File: src/rtl/pqcuark_zeta_loader_pkg.sv
// pqcuark_zeta_loader_pkg: shared types, zeta geometry and completion builder for the zeta loader
// Holds the slice of the core pipeline types the loader touches (rr->exe issue, exe->wb completion),
// the zeta memory geometry and the loader state encoding.
package pqcuark_zeta_loader_pkg;

  localparam int ZETA_W      = 32;
  localparam int ZETA_IDX_W  = 8;
  localparam int ZETA_BANK_W = 8;
  localparam int ZETA_ADDR_W = ZETA_BANK_W + ZETA_IDX_W;

  typedef enum logic [1:0] {IDLE, WR_LO, WR_HI, RESP} zeta_ld_state_t;

  typedef enum logic [2:0] {
    UNIT_ALU, UNIT_DIV, UNIT_MUL, UNIT_BRANCH, UNIT_MEM, UNIT_PQC_NTT
  } functional_unit_t;

  typedef enum logic [3:0] {
    ADD, SUB, MUL, LD, SD, PQC_NTT_BFU, PQC_ZETA_WR
  } instr_type_t;

  typedef enum logic [3:0] {
    INSTR_ADDR_MISALIGN = 4'd0,
    ILLEGAL_INSTR       = 4'd2,
    LD_ACCESS_FAULT     = 4'd5,
    ST_AMO_ACCESS_FAULT = 4'd7,
    NULL_EXCEPTION      = 4'd15
  } exception_cause_t;

  typedef struct packed {
    exception_cause_t cause;
    logic [63:0]      origin;
    logic             valid;
  } exception_t;

  typedef struct packed {
    logic             valid;
    logic [63:0]      pc;
    functional_unit_t unit;
    instr_type_t      instr_type;
    logic [4:0]       rd;
  } instr_entry_t;

  typedef struct packed {
    instr_entry_t instr;
    logic [63:0]  data_rs1;
    logic [63:0]  data_rs2;
    logic [5:0]   prd;
    logic         checkpoint_done;
    logic [1:0]   chkp;
    logic [5:0]   gl_index;
  } rr_exe_arith_instr_t;

  typedef struct packed {
    logic         valid;
    logic [63:0]  pc;
    instr_type_t  instr_type;
    logic [4:0]   rd;
    logic [5:0]   prd;
    logic [63:0]  result;
    logic         regfile_we;
    logic         branch_taken;
    exception_t   ex;
    logic [4:0]   fp_status;
    logic         checkpoint_done;
    logic [1:0]   chkp;
    logic [5:0]   gl_index;
  } exe_wb_scalar_instr_t;

  // Completion record prepared at accept time; result/regfile_we/branch/fp stay zero.
  function automatic exe_wb_scalar_instr_t zeta_completion(rr_exe_arith_instr_t i, logic fault);
    exe_wb_scalar_instr_t c;
    c = '0;
    c.valid           = 1'b1;
    c.pc              = i.instr.pc;
    c.instr_type      = i.instr.instr_type;
    c.rd              = i.instr.rd;
    c.prd             = i.prd;
    c.checkpoint_done = i.checkpoint_done;
    c.chkp            = i.chkp;
    c.gl_index        = i.gl_index;
    c.ex.valid        = fault;
    if (fault) begin
      c.ex.cause  = ST_AMO_ACCESS_FAULT;
      c.ex.origin = i.instr.pc;
    end
    return c;
  endfunction

endpackage

File: src/rtl/pqcuark_zeta_loader.sv
// pqcuark_zeta_loader: writes two 32-bit zetas per PQC_ZETA_WR instruction into the BFU zeta memory
// Ports:
//   clk_i, rstn_i   clock, asynchronous active-low reset
//   flush_i         kills the in-flight op; gates the write of the flush cycle
//   instruction_i   rr->exe issue (rs1 = two zetas, rs2 = {bank @39:32, idx @7:0})
//   ready_o/busy_o  loader idle / write sequence in progress
//   we_zeta_o, zeta_addr_o, zeta_data_o   zeta memory write port, addr = {bank, idx}
//   instruction_o   exe->wb completion, one cycle, no register result
module pqcuark_zeta_loader
  import pqcuark_zeta_loader_pkg::*;
(
  input  logic                    clk_i,
  input  logic                    rstn_i,
  input  logic                    flush_i,
  input  rr_exe_arith_instr_t     instruction_i,
  output logic                    ready_o,
  output logic                    busy_o,
  output logic                    we_zeta_o,
  output logic [ZETA_ADDR_W-1:0]  zeta_addr_o,
  output logic [ZETA_W-1:0]       zeta_data_o,
  output exe_wb_scalar_instr_t    instruction_o
);

  zeta_ld_state_t       state_q, state_d;
  exe_wb_scalar_instr_t cmp_q;
  logic [2*ZETA_W-1:0]  rs1_q;
  logic [ZETA_BANK_W-1:0] bank_q;
  logic [ZETA_IDX_W-1:0]  idx_q;
  logic accept, addr_ok;

  assign accept = instruction_i.instr.valid && instruction_i.instr.unit == UNIT_PQC_NTT &&
                  instruction_i.instr.instr_type == PQC_ZETA_WR && state_q == IDLE && !flush_i;
  // Any bit set outside the bank and index fields makes the address illegal.
  assign addr_ok = instruction_i.data_rs2[63:40] == '0 && instruction_i.data_rs2[31:8] == '0;

  always_ff @(posedge clk_i or negedge rstn_i) begin
    if (!rstn_i) begin
      state_q <= IDLE;
      cmp_q   <= '0;
      rs1_q   <= '0;
      bank_q  <= '0;
      idx_q   <= '0;
    end else begin
      state_q <= state_d;
      if (accept) begin
        cmp_q  <= zeta_completion(instruction_i, !addr_ok);
        rs1_q  <= instruction_i.data_rs1;
        bank_q <= instruction_i.data_rs2[39:32];
        idx_q  <= instruction_i.data_rs2[7:0];
      end
    end
  end

  always_comb begin
    state_d = flush_i          ? IDLE :
              state_q == IDLE  ? (accept ? (addr_ok ? WR_LO : RESP) : IDLE) :
              state_q == WR_LO ? WR_HI :
              state_q == WR_HI ? RESP : IDLE;
  end

  // The high word's index wraps inside the bank; the bank never carries.
  always_comb begin
    ready_o     = state_q == IDLE;
    busy_o      = state_q != IDLE;
    we_zeta_o   = (state_q == WR_LO || state_q == WR_HI) && !flush_i;
    zeta_addr_o = state_q == WR_LO ? {bank_q, idx_q} :
                  state_q == WR_HI ? {bank_q, idx_q + ZETA_IDX_W'(1)} : '0;
    zeta_data_o = state_q == WR_LO ? rs1_q[ZETA_W-1:0] :
                  state_q == WR_HI ? rs1_q[2*ZETA_W-1:ZETA_W] : '0;
    instruction_o       = cmp_q;
    instruction_o.valid = cmp_q.valid && state_q == RESP && !flush_i;
  end

endmodule

File: config.mk
export PLATFORM = ihp-sg13g2
export DESIGN_NAME = pqcuark_zeta_loader
export DESIGN_NICKNAME = d
export VERILOG_FILES = /design/src/rtl/pqcuark_zeta_loader_pkg.sv /design/src/rtl/pqcuark_zeta_loader.sv
export SDC_FILE = /design/constraint.sdc
export NUM_CORES = 1
export LEC_CHECK = 0
export BUFFER_PORTS_ARGS = -buffer_cell sg13g2_buf_4
export CELL_PAD_IN_SITES_DETAIL_PLACEMENT = 1
export CELL_PAD_IN_SITES_GLOBAL_PLACEMENT = 1
export CORE_MARGIN = 20
export CORE_UTILIZATION = 41
export DETAILED_ROUTE_END_ITERATION = 8
export PLACE_DENSITY = 0.95
export SYNTH_ARGS = -nofsm -noshare
export SYNTH_HDL_FRONTEND = slang
export SYNTH_SLANG_ARGS = --single-unit
File: constraint.sdc
create_clock -name clk_i -period 1.6 [get_ports clk_i]
set_input_delay 0.08 -clock clk_i [delete_from_list [all_inputs] [get_ports clk_i]]
set_output_delay 0.08 -clock clk_i [all_outputs]
set_load 0.02 [all_outputs]
File: ihp-sg13g2_excerpts/config.mk
# Excerpt of ihp-sg13g2/config.mk
# A value set with ?= is a default, which the design's own settings replace.
export DONT_USE_CELLS += \
sg13g2_lgcp_1 \
sg13g2_sighold \
sg13g2_slgcp_1 \
sg13g2_dfrbp_2
export CORE_MARGIN ?= 17.5
export PLACE_DENSITY ?= 0.65
export MIN_ROUTING_LAYER    ?= Metal2
export MAX_ROUTING_LAYER    ?= Metal5
File: ihp-sg13g2_excerpts/tech.lef
# Excerpt of ihp-sg13g2/lef/sg13g2_tech.lef
LAYER Metal1
  TYPE ROUTING ;
  DIRECTION HORIZONTAL ;
  PITCH 0.42 ;
  WIDTH 0.16 ;
END Metal1
LAYER Metal2
  TYPE ROUTING ;
  DIRECTION VERTICAL ;
  PITCH 0.48 ;
  WIDTH 0.20 ;
END Metal2
LAYER Metal3
  TYPE ROUTING ;
  DIRECTION HORIZONTAL ;
  PITCH 0.42 ;
  WIDTH 0.20 ;
END Metal3
LAYER Metal4
  TYPE ROUTING ;
  DIRECTION VERTICAL ;
  PITCH 0.48 ;
  WIDTH 0.20 ;
END Metal4
LAYER Metal5
  TYPE ROUTING ;
  DIRECTION HORIZONTAL ;
  PITCH 0.42 ;
  WIDTH 0.20 ;
END Metal5
# Excerpt of ihp-sg13g2/lef/sg13g2_stdcell.lef
SITE CoreSite
  CLASS CORE ;
  SIZE 0.48 BY 3.78 ;
END CoreSite
File: ihp-sg13g2_excerpts/setRC.tcl
# Excerpt of ihp-sg13g2/setRC.tcl
# kohm/um and pF/um, for estimates until the routed wires are extracted.
set_layer_rc -layer Metal2 -resistance 2.53519E-03 -capacitance 1.69121E-04
set_layer_rc -layer Metal3 -resistance 1.54329E-03 -capacitance 1.82832E-04
set_layer_rc -layer Metal4 -resistance 6.31424E-04 -capacitance 1.66454E-04
set_layer_rc -layer Metal5 -resistance 6.84051E-04 -capacitance 8.57431E-05
set_wire_rc -signal -resistance 2.07259E-03 -capacitance 1.73072E-04
set_wire_rc -clock -resistance 2.48603E-03 -capacitance 1.44812E-04
File: ihp-sg13g2_excerpts/cells.lib
/* Excerpt of the cell library that the flow read, with its values unchanged. Cells: for some kinds
   of gate, the type with the most total area after synthesis (run 1). Some cells of the worst setup
   path after layout (run 1) are included. Delay tables are given for some arcs of that path. Where
   several tables fit an arc's edges, the slowest sets its delay; tables that set no delay on this
   path are left out. Further tables are examples, with their first few index points only.
   Everything else is left out. */
/* ihp-sg13g2/lib/sg13g2_stdcell_typ_1p20V_25C.lib */
library (sg13g2_stdcell_typ_1p20V_25C) {
  delay_model : table_lookup;
  capacitive_load_unit (1,pf);
  leakage_power_unit : "1pW";
  time_unit : "1ns";
  voltage_unit : "1V";
  nom_temperature : 25;
  nom_voltage : 1.2;
  operating_conditions (sg13g2_stdcell_typ_1p20V_25C) {
    process : 1;
    temperature : 25;
    voltage : 1.2;
  }
  power_lut_template (POWER_7x7ds1) {
    variable_1 : input_transition_time;
    variable_2 : total_output_net_capacitance;
  }
  lu_table_template (TIMING_DELAY_7x7ds1) {
    variable_1 : input_net_transition;
    variable_2 : total_output_net_capacitance;
  }
  power_lut_template (passive_POWER_7x1ds1) {
    variable_1 : input_transition_time;
  }
  cell (sg13g2_buf_1) {
    area : 7.2576;
    cell_leakage_power : 110.317;
    pin (X) {
      direction : "output";
      function : "A";
    }
    pin (A) {
      direction : "input";
      capacitance : 0.00226339;
    }
  }
  cell (sg13g2_buf_4) {
    area : 14.5152;
    pin (X) {
      direction : "output";
      function : "A";
      timing () {
        related_pin : "A";
        timing_sense : positive_unate;
        timing_type : combinational;
        cell_rise (TIMING_DELAY_7x7ds1) {
          index_1 ("0.0186, 0.0966, 0.174, 0.3294, 0.6408, 1.263, 2.5074");
          index_2 ("0.001, 0.0936, 0.156, 0.2592, 0.432, 0.72, 1.2");
          values ( \
            "0.0708627, 0.146472, 0.190494, 0.262318, 0.382614, 0.582578, 0.915767", \
            "0.112562, 0.189354, 0.233147, 0.305124, 0.425221, 0.625319, 0.958699", \
            "0.142069, 0.221334, 0.264958, 0.336668, 0.456993, 0.657009, 0.989728", \
            "0.186016, 0.270647, 0.313167, 0.384914, 0.504516, 0.704125, 1.03711", \
            "0.250398, 0.343617, 0.387176, 0.458528, 0.576566, 0.774763, 1.10751", \
            "0.343592, 0.452729, 0.497676, 0.567669, 0.685707, 0.882699, 1.21466", \
            "0.476174, 0.609273, 0.659483, 0.731131, 0.84833, 1.04444, 1.3752" \
          );
        }
      }
    }
    pin (A) {
      direction : "input";
      capacitance : 0.00370215;
    }
  }
  cell (sg13g2_dfrbpq_1) {
    area : 48.9888;
    cell_leakage_power : 510.516;
    pin (Q) {
      direction : "output";
      function : "IQ";
    }
    pin (CLK) {
      direction : "input";
      capacitance : 0.00276968;
      internal_power () {
        rise_power (passive_POWER_7x1ds1) {
          index_1 ("0.0186, 0.0966, 0.174");
          values ( \
            "0.0110468, 0.0106605, 0.0106869" \
          );
        }
      }
    }
    pin (D) {
      direction : "input";
      capacitance : 0.00141962;
    }
    pin (RESET_B) {
      direction : "input";
      capacitance : 0.00508666;
    }
    ff (IQ,IQN) {
      clear : "RESET_B'";
      clocked_on : "CLK";
      next_state : "D";
    }
  }
  cell (sg13g2_mux2_1) {
    area : 18.144;
    cell_leakage_power : 246.339;
    pin (X) {
      direction : "output";
      function : "(!S*A0)+(S*A1)";
      internal_power () {
        related_pin : "S";
        rise_power (POWER_7x7ds1) {
          index_1 ("0.0186, 0.0966, 0.174");
          index_2 ("0.001, 0.0234, 0.039");
          values ( \
            "0.00907677, 0.00945737, 0.00948487", \
            "0.00898543, 0.00934673, 0.00940513", \
            "0.00895423, 0.00924473, 0.00930633" \
          );
        }
      }
    }
    pin (A0) {
      direction : "input";
      capacitance : 0.00278055;
    }
    pin (A1) {
      direction : "input";
      capacitance : 0.00288461;
    }
    pin (S) {
      direction : "input";
      capacitance : 0.00505031;
    }
  }
  cell (sg13g2_xor2_1) {
    area : 14.5152;
    pin (X) {
      direction : "output";
      function : "(A^B)";
      timing () {
        related_pin : "B";
        timing_sense : positive_unate;
        timing_type : combinational;
        when : "!A";
        cell_fall (TIMING_DELAY_7x7ds1) {
          index_1 ("0.0186, 0.0966, 0.174, 0.3294, 0.6408, 1.263, 2.5074");
          index_2 ("0.001, 0.0234, 0.039, 0.0648, 0.108, 0.18, 0.3");
          values ( \
            "0.0809645, 0.141876, 0.177067, 0.234528, 0.330408, 0.490294, 0.756544", \
            "0.112178, 0.174534, 0.210026, 0.267472, 0.363279, 0.522967, 0.78912", \
            "0.133433, 0.197358, 0.233275, 0.290774, 0.386687, 0.546587, 0.812502", \
            "0.163567, 0.230612, 0.266597, 0.324382, 0.420676, 0.5805, 0.846538", \
            "0.203263, 0.277128, 0.313833, 0.37142, 0.467291, 0.6271, 0.893498", \
            "0.253888, 0.337879, 0.376417, 0.43392, 0.530161, 0.689753, 0.955462", \
            "0.313236, 0.417072, 0.460775, 0.52154, 0.618794, 0.779204, 1.04564" \
          );
        }
      }
    }
    pin (A) {
      direction : "input";
      capacitance : 0.00574527;
    }
    pin (B) {
      direction : "input";
      capacitance : 0.00513561;
    }
  }
}
# --- Yosys cells after proc, flatten, opt, wreduce, memory -nomap -nowiden ---
# Cells that the tools add are included.
word_totals:
  word_cells: 47
  inputBits: 223
  regBits: 240
classes:
  reduce_logical: 15
  n_addsub: 1
  n_mux: 11
  n_eq_ne: 5
op_table:
  columns: ["cell", "count"]
  rows:
  - ["$mux W67", 1]
  - ["$mux W32", 2]
  - ["$logic_not A24 Y1", 2]
  - ["$mux W16", 2]
  - ["$mux W2", 6]
  - ["$add A8 B1 Y8 const B", 1]
  - ["$logic_and A1 B1 Y1", 8]
  - ["$eq A2 B2 Y1 const B", 2]
  - ["$eq A4 B3 Y1 const B", 1]
  - ["$eq A3 B3 Y1 const B", 1]
  - ["$eq A2 B1 Y1 const B", 1]
  - ["$logic_not A1 Y1", 2]
  - ["$logic_not A2 Y1", 1]
  - ["$reduce_bool A2 Y1", 1]
  - ["$logic_or A1 B1 Y1", 1]

# --- Depth between registers and ports, before layout ---
# Gate-level depths: netlist (run 1).
logic_depth:
  ltp_word: 8
  depth_mapped: 7
  mapped_depth_nobuf: 4

# --- Least setup slack after synthesis (run 1) ---
# Ideal clock, no wire load.
synth_timing:
  path_kind: "register -> register"
  start: "register state_q[1]"
  end: "register idx_q[0]"
  stages_incl_launch_ff: 7
  setup_ns: 0.122
  required_time_ns: 1.478
  arrival_ns: 0.935
  path_slack_ns: 0.543
  cell_sequence: "dfrbpq_1 > nor4_2 > and4_1 > buf_8 > buf_16 > buf_8 > mux2_1"
synth_via:
  elab_chain_len: 3
synth_rtl:
  columns: ["item", "line_no", "rtl"]
  rows:
  - ["start: declaration", "pqcuark_zeta_loader.sv:24", "zeta_ld_state_t state_q, state_d;"]
  - ["start signal: assignment", "pqcuark_zeta_loader.sv:44", "state_q <= state_d;"]
  - ["$logic_not A2 Y1", "pqcuark_zeta_loader.sv:32", "instruction_i.instr.instr_type == PQC_ZETA_WR && state_q == IDLE && !flush_i;"]
  - ["$logic_and A1 B1 Y1 (2 in series)", "pqcuark_zeta_loader.sv:32", null]
  - ["end signal: assignment", "pqcuark_zeta_loader.sv:49", "idx_q <= instruction_i.data_rs2[7:0];"]
  - ["end: declaration", "pqcuark_zeta_loader.sv:28", "logic [ZETA_IDX_W-1:0] idx_q;"]
# Every way passes these cells.
# A chain may end at the register's enable or synchronous reset.

# --- Worst setup path after layout (run 1) ---
layout_timing:
  start: "register idx_q[1]"
  end: "output zeta_addr_o[7]"
layout_via:
  elab_chain_len: 3
layout_rtl:
  columns: ["item", "line_no", "rtl"]
  rows:
  - ["$add A8 B1 Y8", "pqcuark_zeta_loader.sv:67", "state_q == WR_HI ? {bank_q, idx_q + ZETA_IDX_W'(1)} : '0;"]
  - ["$mux W16", "pqcuark_zeta_loader.sv:67", null]
  - ["$mux W16", "pqcuark_zeta_loader.sv:66", "zeta_addr_o = state_q == WR_LO ? {bank_q, idx_q} :"]
  - ["end: declaration", "pqcuark_zeta_loader.sv:19", "output logic [ZETA_ADDR_W-1:0] zeta_addr_o,"]
# Every way passes these cells.

# --- Use of the excerpt's cells after synthesis (run 1) ---
synth_cell_usage:
  columns: ["cell", "count", "area_um2"]
  rows:
  - ["dfrbpq_1", 236, 11561.4]
  - ["mux2_1", 101, 1832.5]
  - ["buf_1", 245, 1778.1]
  - ["xor2_1", 5, 72.6]
  - ["buf_4", 3, 43.5]
  - ["other types (23)", 488, 4394.9]
  - ["total", 1078, 19683.1]

# --- Slew, load and delay along the final worst setup path (run 1) ---
# With extracted wires. A load is pins plus wire; the timer also models wire resistance, so a delay can differ from the table's value at that load.
layout_path_start:
  path_kind: "register -> output"
  launch_clock_arrival_ns: 0.2957
layout_path_arcs:
  columns: ["cell", "pins", "edge_in_out", "input_wire_delay_ns", "input_slew_ns", "fanout", "load_cap_pF", "cell_delay_ns", "t_out_ns"]
  rows:
  - ["dfrbpq_1", "CLK->Q", "rise->rise", 0.0000, 0.0269, 6, 0.0454, 0.2858, 0.5815]
  - ["and4_1", "B->X", "rise->rise", 0.0009, 0.1886, 4, 0.0218, 0.2629, 0.8453]
  - ["nand4_1", "D->Y", "rise->fall", 0.0001, 0.1131, 1, 0.0071, 0.1620, 1.0074]
  - ["xor2_1", "B->X", "fall->fall", 0.0001, 0.1210, 1, 0.0078, 0.1379, 1.1454]
  - ["nor2_1", "B->Y", "fall->rise", 0.0001, 0.0783, 1, 0.0130, 0.1286, 1.2741]
  - ["buf_4", "A->X", "rise->rise", 0.0003, 0.1275, 1, 0.0426, 0.1584, 1.4328]
layout_capture:
  arrival_ns: 1.4346
  required_time_ns: 1.5200
  path_slack_ns: 0.0854

==> results.toml, run 1 <==
[die]
rows = 57
dieArea_mm2 = 0.0671
core_area_mm2 = 0.0472
die_y_um = 259
nWellTaps = 0
start_util_pct = 41.7
pin_count = 503
die_w_um = 259

[clock_network]
clk_latency_ns = 0.30
cts_buffers = 39
clk_pin_slew_ns = 0.03
cts_sinks = 236
clockBufferDepth = 3
h-tree-depth = 3
root_buffer = "buf_8"
cts_tree = "built"

[pwr]
p_clk_share_pct = 34.5
p_int_mw = 12.4
swShare_pct = 18.3
p_switching_mw = 2.77
power_mw = 15.2
power.density_mw_per_mm2 = 514
peakVddDrop_mv = 6.16
comb_power_share_pct = 10.1
p_leak_nw = 1230
seqPwrFrac_pct = 55.4

[setup_path]
r2r_setup_slack_ns = 0.12
reg2reg_depth = 7
r2r_end = "instruction_o[48]$_DFFE_PN0P_"
path_delay_family = "simple AND/OR/NAND/NOR gates"
path_cells = "and4_1 -> nand4_1 -> xor2_1 -> nor2_1 -> buf_4"
r2r_start = "state_q[1]$_DFF_PN0_"
crit_slowest_cell = "dfrbpq_1"
worstPathRequired_ns = 1.52
critPathBufInv = 1
crit_path_max_incr_delay_ns = 0.29
crit_type = "flip-flop to output port"
critPathMaxFanout = 6
cp.arrival_ns = 1.43
end_kind = "output port"
cp-start-kind = "flip-flop"

[timing]
final.setup.tns_ns = 0
fin_crit_sh_pct = 94.7
setup_violations = 0
rsz0062_at_grt = "no"
setup_slack_ns = 0.0854
finalHoldViolations = 0
fin_crit_ns = 1.51
skew_ns = 0.00920
tightest_slew_ns = 0.322
max_freq_ghz = 0.660
fanout_violations = 0
hold_slack_ns = 0.147
drv_slew = 0
maxSlewHeadroom_pct = 87.2

[detailed_routing]
drc = 0
route.detailed.wl_per_inst_um = 44.7
drtPass1Iterations = 5
vias_per_cell = 6.19
vias = 10200
routed_wl_um = 73500
ant_nets = 0
first_iter_violations = 765

[grt]
grtUsagemetal3_pct = 18.0
grt_usage_pct = 13.9
grt.overflow.total = 0
grt_pass1_wl_um = 101000
metal2_usage_pct = 38.4
grt_busiest_layer = "Metal2"
grt_max_degree = 9
metal4_usage_pct = 1.73
grt_pass1_vias = 10400
antenna_found_initial = 0

[yosys]
yosysTopAreaCell = "dfrbpq_1"
synth_seq_cells = 236
synth_area_per_cell_um2 = 18.3
synth_commonest_cells = "buf_1, dfrbpq_1, o21ai_1, inv_1"
synth_flop_cell = "dfrbpq_1"
synth_area_mm2 = 0.0197
yosysWarnings = 1
netlist_top_cells_area = "dfrbpq_1, mux2_1, buf_1"
yosysTopAreaCellShare_pct = 58.7
synth_seq_area_share_pct = 58.7
ys_types = 28
synth.most_common_cell = "buf_1"
synth_cells = 1078

[layout]
area_growth_pct = 49.9
layoutNonFillerInstCount = 1643
layout-drive-gt1-share_pct = 33.3
utilization_pct = 62.6
final_area_mm2 = 0.0295
final_nets = 1865
insertedDiodeCount = 0

[job]
drv_cap = 0

[place]
placed_cell_area_mm2 = 0.0251
place_hpwl_um = 48000
io_buffers = 430
place_congestion = 0.646
dp_slack_ns = 0.0666
dp_cells = 1434

[run_status]
status = "finished, final reports clean"

[worst_hold_path]
min_path_type = "input port to asynchronous set/reset pin"
## registers in the layout (all words and copies together) (netlist names)
signal and flops:
rs1_q 64, state_q 2, instruction_o 153, cmp_q 1, idx_q 8, bank_q 8
## power groups by stage
stage                     combinational (mW)  sequential [mW]  clock [mW]
after CTS                               1.46             8.39        5.11
after global placement                  1.13             8.42           0
after global routing                    1.61             8.42        5.43
after floorplan                        0.523             8.38           0
final                                   1.53             8.40        5.24
after detailed placement                1.17             8.44           0
## worst max path at each step
stage                    startpoint                       endpoint  slack [ns]  cells after the start
2_1_floorplan  state_q[1]$_DFF_PN0_           idx_q[0]$_DFFE_PN0P_        0.54                      6
3_3_place_gp   state_q[1]$_DFF_PN0_  instruction_o[69]$_DFFE_PN0P_        0.14                      7
3_5_place_dp   state_q[1]$_DFF_PN0_  instruction_o[74]$_DFFE_PN0P_        0.07                      7
4_1_cts                     flush_i  instruction_o[73]$_DFFE_PN0P_        0.02                      9
5_1_grt        state_q[1]$_DFF_PN0_  instruction_o[48]$_DFFE_PN0P_       0.008                      7
6_report       idx_q[1]$_DFFE_PN0P_                 zeta_addr_o[7]        0.09                      5
## per-layer routing
metal,vias to the layer above,part of all wire [%],routed length (um)
Metal2,5212,57,41900
Metal3,406,37,27000
Metal1,4545,-,-
Metal4,6,6.1,4460
Metal5,-,0.079,58
## logic make-up after synthesis
kind of cell	after synthesis	synth area share, %
buffers and inverters	384	15.4
flip-flops	236	58.7
AND/OR/NAND/NOR	183	8.07
AO/OA/AOI/OAI	166	7.98
multiplexers	101	9.31
XOR/XNOR	7	0.516
other	1	0.0369
## worst min-delay path, stage by stage
cell and delay, ns:
buf_4 0.08, buf_8 0.08, buf_1 0.08
## area by class of cell
class	instances	area, um2
Multi-Input combinational cell	457	5090
Clock buffer	41	1660
Inverter	103	561
Timing Repair Buffer	733	10100
Fill cell	2800	17600
Sequential cell	236	11600
Clock inverter	1	10.9
Tie cell	72	523
## layout by cell type (no fill, tap or decap), types with 12 or more instances in the layout
| cell | synthesis | final |
|---|---|---|
| buf_4 | 3 | 433 |
| dfrbpq_1 | 236 | 236 |
| dlygate4sd3_1 | 0 | 165 |
| o21ai_1 | 129 | 129 |
| inv_1 | 103 | 103 |
| nand2_1 | 101 | 101 |
| mux2_1 | 101 | 101 |
| buf_1 | 245 | 96 |
| tielo | 1 | 72 |
| a22oi_1 | 36 | 36 |
| buf_2 | 11 | 34 |
| buf_16 | 1 | 32 |
| nand2_2 | 30 | 30 |
| buf_8 | 21 | 14 |
| nor4_1 | 12 | 12 |
## what timing repair did
item,4_1_cts,5_1_grt
endpoints found under the hold margin,229,0
hold buffers,165,0
gates resized for setup,0,17
setup buffers,0,2
setup endpoints to repair,0,89
No activity file was read; power rests on OpenSTA's default activity.
==> inputs of run 2 (changes only) <==
--- a/config.mk
+++ b/config.mk
@@ -10,7 +10,7 @@
 export CELL_PAD_IN_SITES_GLOBAL_PLACEMENT = 1
 export CORE_MARGIN = 20
-export CORE_UTILIZATION = 41
+export CORE_UTILIZATION = 30
 export DETAILED_ROUTE_END_ITERATION = 8
-export PLACE_DENSITY = 0.95
+export PLACE_DENSITY = 0.76
 export SYNTH_ARGS = -nofsm -noshare
 export SYNTH_HDL_FRONTEND = slang
==> constraint.sdc (replaced) <==
create_clock -name clk_i -period 1.6 [get_ports clk_i]
set_input_delay 0.08 -clock clk_i [delete_from_list [all_inputs] [get_ports clk_i]]
set_output_delay 0.08 -clock clk_i [all_outputs]
set_load 0.01 [all_outputs]
==> results.toml, run 2 (synthesis gave the netlist of run 1 again) <==
[detailed_routing]
first_iter_violations = 451
route.detailed.wl_per_inst_um = 38.0
drc = 0
routed_wl_um = 62500
drtPass1Iterations = 4
vias = 9114
vias_per_cell = 5.54
ant_nets = 0

[grt]
grt.overflow.total = 0
antenna_found_initial = 0
grt_pass1_vias = 10200
grt_pass1_wl_um = 89300
grt_usage_pct = 9.13
grt_max_degree = 9

[layout]
largest_reg_flops = 153
layoutNonFillerInstCount = 1645
utilization_pct = 45.7
layout-drive-gt1-share_pct = 33.1
area_growth_pct = 50.6
final_area_mm2 = 0.0296
final_cell_mix = "buf_4, dfrbpq_1, dlygate4sd3_1, o21ai_1, inv_1"
final_nets = 1867
final_common_cell = "buf_4"
insertedDiodeCount = 0

[place]
dp_slack_ns = 0.0595
placed_cell_area_mm2 = 0.0252
place_congestion = 0.654
io_buffers = 430
dp_cells = 1436
place_hpwl_um = 46300

[clock_network]
clk_latency_ns = 0.29
root_buffer = "buf_8"
cts_tree = "built"
h-tree-depth = 3
clk_pin_slew_ns = 0.03
cts_sinks = 236
clockBufferDepth = 3
cts_buffers = 39

[pwr]
peakVddDrop_mv = 13.7
p_leak_nw = 2330
power.density_mw_per_mm2 = 503
power_mw = 14.9

[setup_path]
cp.arrival_ns = 1.66
cp-start-kind = "input port"
crit_type = "input port to flip-flop"
end_kind = "flip-flop"
worstPathRequired_ns = 1.75
critPathMaxFanout = 8

[die]
dieArea_mm2 = 0.0877
start_util_pct = 30.4
die_w_um = 296
pin_count = 503
rows = 67
core_area_mm2 = 0.0648
nWellTaps = 0
die_y_um = 296

[timing]
max_freq_ghz = 0.662
finalHoldViolations = 0
fin_crit_ns = 1.51
maxSlewHeadroom_pct = 89.2
tightest_slew_ns = 0.271
hold_slack_ns = 0.127
setup_violations = 0
setup_slack_ns = 0.0898
drv_slew = 0
rsz0062_at_grt = "yes"
skew_ns = 0.00442
fanout_violations = 0
final.setup.tns_ns = 0
fin_crit_sh_pct = 94.4

[run_status]
status = "finished, final reports clean"

[worst_hold_path]
min_path_type = "input port to asynchronous set/reset pin"

[job]
drv_cap = 0
run 2: path summary, 6_finish.rpt:
path                                                startpoint                             end  slack [ns]  cells after the start
worst min-delay path                                    rstn_i  instruction_o[224]$_DFFE_PN0P_        0.13                      2
worst max-delay path                                   flush_i   instruction_o[30]$_DFFE_PN0P_        0.09                     10
worst min register to register  instruction_o[160]$_DFFE_PN0P_  instruction_o[160]$_DFFE_PN0P_        0.27                      1
min in group clk_i              instruction_o[160]$_DFFE_PN0P_  instruction_o[160]$_DFFE_PN0P_        0.27                      1
worst max register to register            state_q[0]$_DFF_PN0_   instruction_o[30]$_DFFE_PN0P_        0.14                      8
max in group asynchronous                               rstn_i           rs1_q[45]$_DFFE_PN0P_        0.90                      4
run 2: what timing repair did:
item / CTS / global route
hold endpoints to repair: 229 / 0
setup buffers: 0 / 2
gates resized for setup: 2 / 6
endpoints found under the setup margin: 3 / 59
pin swaps: 0 / 1
hold buffers: 165 / 0
run 2: final cells by class:
class                           instances  area (um2)
Timing Repair Buffer                  735       10200
Multi-Input combinational cell        457        5100
Inverter                              103         561
Fill cell                            4194       35200
Clock buffer                           41        1660
Tie cell                               72         523
Clock inverter                          1        10.9
Sequential cell                       236       11600
run 2: layer usage:
metal,routed length [um],track usage [%],part of all wire (%)
Metal3,26100,13.6,42
Metal5,0,0,0
Metal4,1040,0.127,1.7
Metal2,35400,23.8,57
run 2: report_power, final:
part	switching (mW)	internal, mW
Combinational	0.519	0.831
Clock	1.84	3.32
Sequential	0.136	8.25
Total	2.50	12.4
run 2: critical path, stage by stage:
cell and delay (ns):
dlygate4sd3_1 0.39, buf_4 0.09, nor4_2 0.13, buf_2 0.13, and4_1 0.22, buf_8 0.13
buf_8 0.09, buf_1 0.20, nand2_2 0.10, o21ai_1 0.11
==> inputs of run 3 (changes only) <==
--- a/config.mk
+++ b/config.mk
@@ -9,8 +9,7 @@
 export CELL_PAD_IN_SITES_DETAIL_PLACEMENT = 1
 export CELL_PAD_IN_SITES_GLOBAL_PLACEMENT = 1
-export CORE_MARGIN = 20
 export CORE_UTILIZATION = 30
 export DETAILED_ROUTE_END_ITERATION = 8
-export PLACE_DENSITY = 0.76
+export PLACE_DENSITY = 0.78
 export SYNTH_ARGS = -nofsm -noshare
 export SYNTH_HDL_FRONTEND = slang
==> constraint.sdc (replaced) <==
create_clock -name clk_i -period 1.3 [get_ports clk_i]
set_input_delay 0.065 -clock clk_i [delete_from_list [all_inputs] [get_ports clk_i]]
set_output_delay 0.065 -clock clk_i [all_outputs]
set_load 0.1 [all_outputs]
==> results.toml, run 3 (synthesis gave the netlist of run 1 again) <==
[pwr]
p_leak_nw = 2280
power.density_mw_per_mm2 = 631
peakVddDrop_mv = 6.79
power_mw = 19.7

[place]
io_buffers = 430
place_hpwl_um = 45200
dp_cells = 1440
place_congestion = 0.635

[timing]
final.setup.tns_ns = 0
finalHoldViolations = 0
maxSlewHeadroom_pct = 89.3
rsz0062_at_grt = "yes"
max_freq_ghz = 0.774
setup_violations = 0
skew_ns = 0.00779
fanout_violations = 0
fin_crit_ns = 1.29
tightest_slew_ns = 0.269
drv_slew = 0
fin_crit_sh_pct = 99.3

[setup_path]
crit_path_max_incr_delay_ns = 0.19
worstPathRequired_ns = 1.24
reg2reg_depth = 8
r2r_end = "instruction_o[60]$_DFFE_PN0P_"
path_delay_family = "buffers and inverters"
critPathBufInv = 5
crit_slowest_cell = "dfrbpq_2"
r2r_setup_slack_ns = 0.04
cp-start-kind = "flip-flop"
end_kind = "output port"
critPathMaxFanout = 8
crit_top_cell = "buf_8"
crit_type = "flip-flop to output port"
cp.arrival_ns = 1.23
r2r_start = "state_q[0]$_DFF_PN0_"
path_cells = "buf_8 -> nor2b_2 -> buf_8 -> buf_16 -> a22oi_1 -> inv_2 -> buf_8"

[layout]
final_cell_mix = "buf_4, dfrbpq_1, dlygate4sd3_1, o21ai_1, mux2_1"
layout-drive-gt1-share_pct = 38.2
final_nets = 1893
layoutNonFillerInstCount = 1671
largest_reg_flops = 153
area_growth_pct = 58.9
final_common_cell = "buf_4"
insertedDiodeCount = 0

[clock_network]
cts_buffers = 39
root_buffer = "buf_8"
clockBufferDepth = 3
clk_pin_slew_ns = 0.03
cts_sinks = 236
cts_tree = "built"
h-tree-depth = 3
clk_latency_ns = 0.30

[detailed_routing]
ant_nets = 0
route.detailed.wl_per_inst_um = 40.2
drtPass1Iterations = 4
routed_wl_um = 67200
vias_per_cell = 5.75
drc = 0
vias = 9613
first_iter_violations = 533

[die]
die_w_um = 291
start_util_pct = 30.4
die_y_um = 291
dieArea_mm2 = 0.0848
core_area_mm2 = 0.0648
pin_count = 503
nWellTaps = 0
rows = 67

[job]
drv_cap = 0

[grt]
grt_usage_pct = 9.74
grt_pass1_wl_um = 92200
grt.overflow.total = 0
grt_max_degree = 9
antenna_found_initial = 0
grt_pass1_vias = 10200

[run_status]
status = "finished, final reports clean"

[worst_hold_path]
min_path_type = "input port to asynchronous set/reset pin"
run 3: routing by layer:
| layer | global-route usage [%] | up-vias | wire length (um) |
|---|---|---|---|
| Metal1 | - | 4608 | - |
| Metal2 | 26.2 | 4800 | 39300 |
| Metal3 | 13.7 | 205 | 26200 |
| Metal4 | 0.313 | 0 | 1690 |
| Metal5 | 0 | - | 0 |
run 3: worst max path at each step:
stage / start / to / cells past startpoint
5_1_grt: state_q[0]$_DFF_PN0_ / zeta_addr_o[2] / 7
4_1_cts: state_q[0]$_DFF_PN0_ / zeta_data_o[4] / 7
2_1_floorplan: idx_q[1]$_DFFE_PN0P_ / zeta_addr_o[7] / 6
3_5_place_dp: state_q[1]$_DFF_PN0_ / instruction_o[25]$_DFFE_PN0P_ / 7
6_report: state_q[0]$_DFF_PN0_ / zeta_data_o[4] / 7
3_3_place_gp: state_q[1]$_DFF_PN0_ / instruction_o[174]$_DFFE_PN0P_ / 7
run 3: timing repair:
item,CTS,global route
hold buffers,165,0
endpoints found under the hold margin,230,0
setup endpoints to repair,51,192
setup buffers,2,22
pin swaps,3,44
gates cloned,0,0
resized for setup,79,87
run 3: area by class of cell:
class | instances | area, um2
fill | 4066 | 33500
timing repair buffer | 761 | 11700
sequential | 236 | 11600
multi-input combinational | 457 | 5180
clock buffer | 41 | 1660
inverter | 103 | 586
tie | 72 | 523
clock inverter | 1 | 10.9
run 3: power by group:
| part | internal, mW | switching (mW) | total [mW] |
|---|---|---|---|
| Combinational | 1.07 | 2.00 | 3.07 |
| Clock | 4.09 | 2.26 | 6.35 |
| Sequential | 10.2 | 0.177 | 10.3 |
run 3: per-stage QoR:
step	cell area [um2]	setup slack, ns	hold WS [ns]	utilization, %
4_1_cts	30500	0.00139	0.0994	47.0
5_1_grt	31300	-0.0969	0.0985	48.3
2_1_floorplan	20200	0.120	0.121	-
3_3_place_gp	25500	0.0480	0.215	39.4
3_5_place_dp	25500	0.00844	0.227	39.4
6_report	31300	0.00864	0.118	48.3
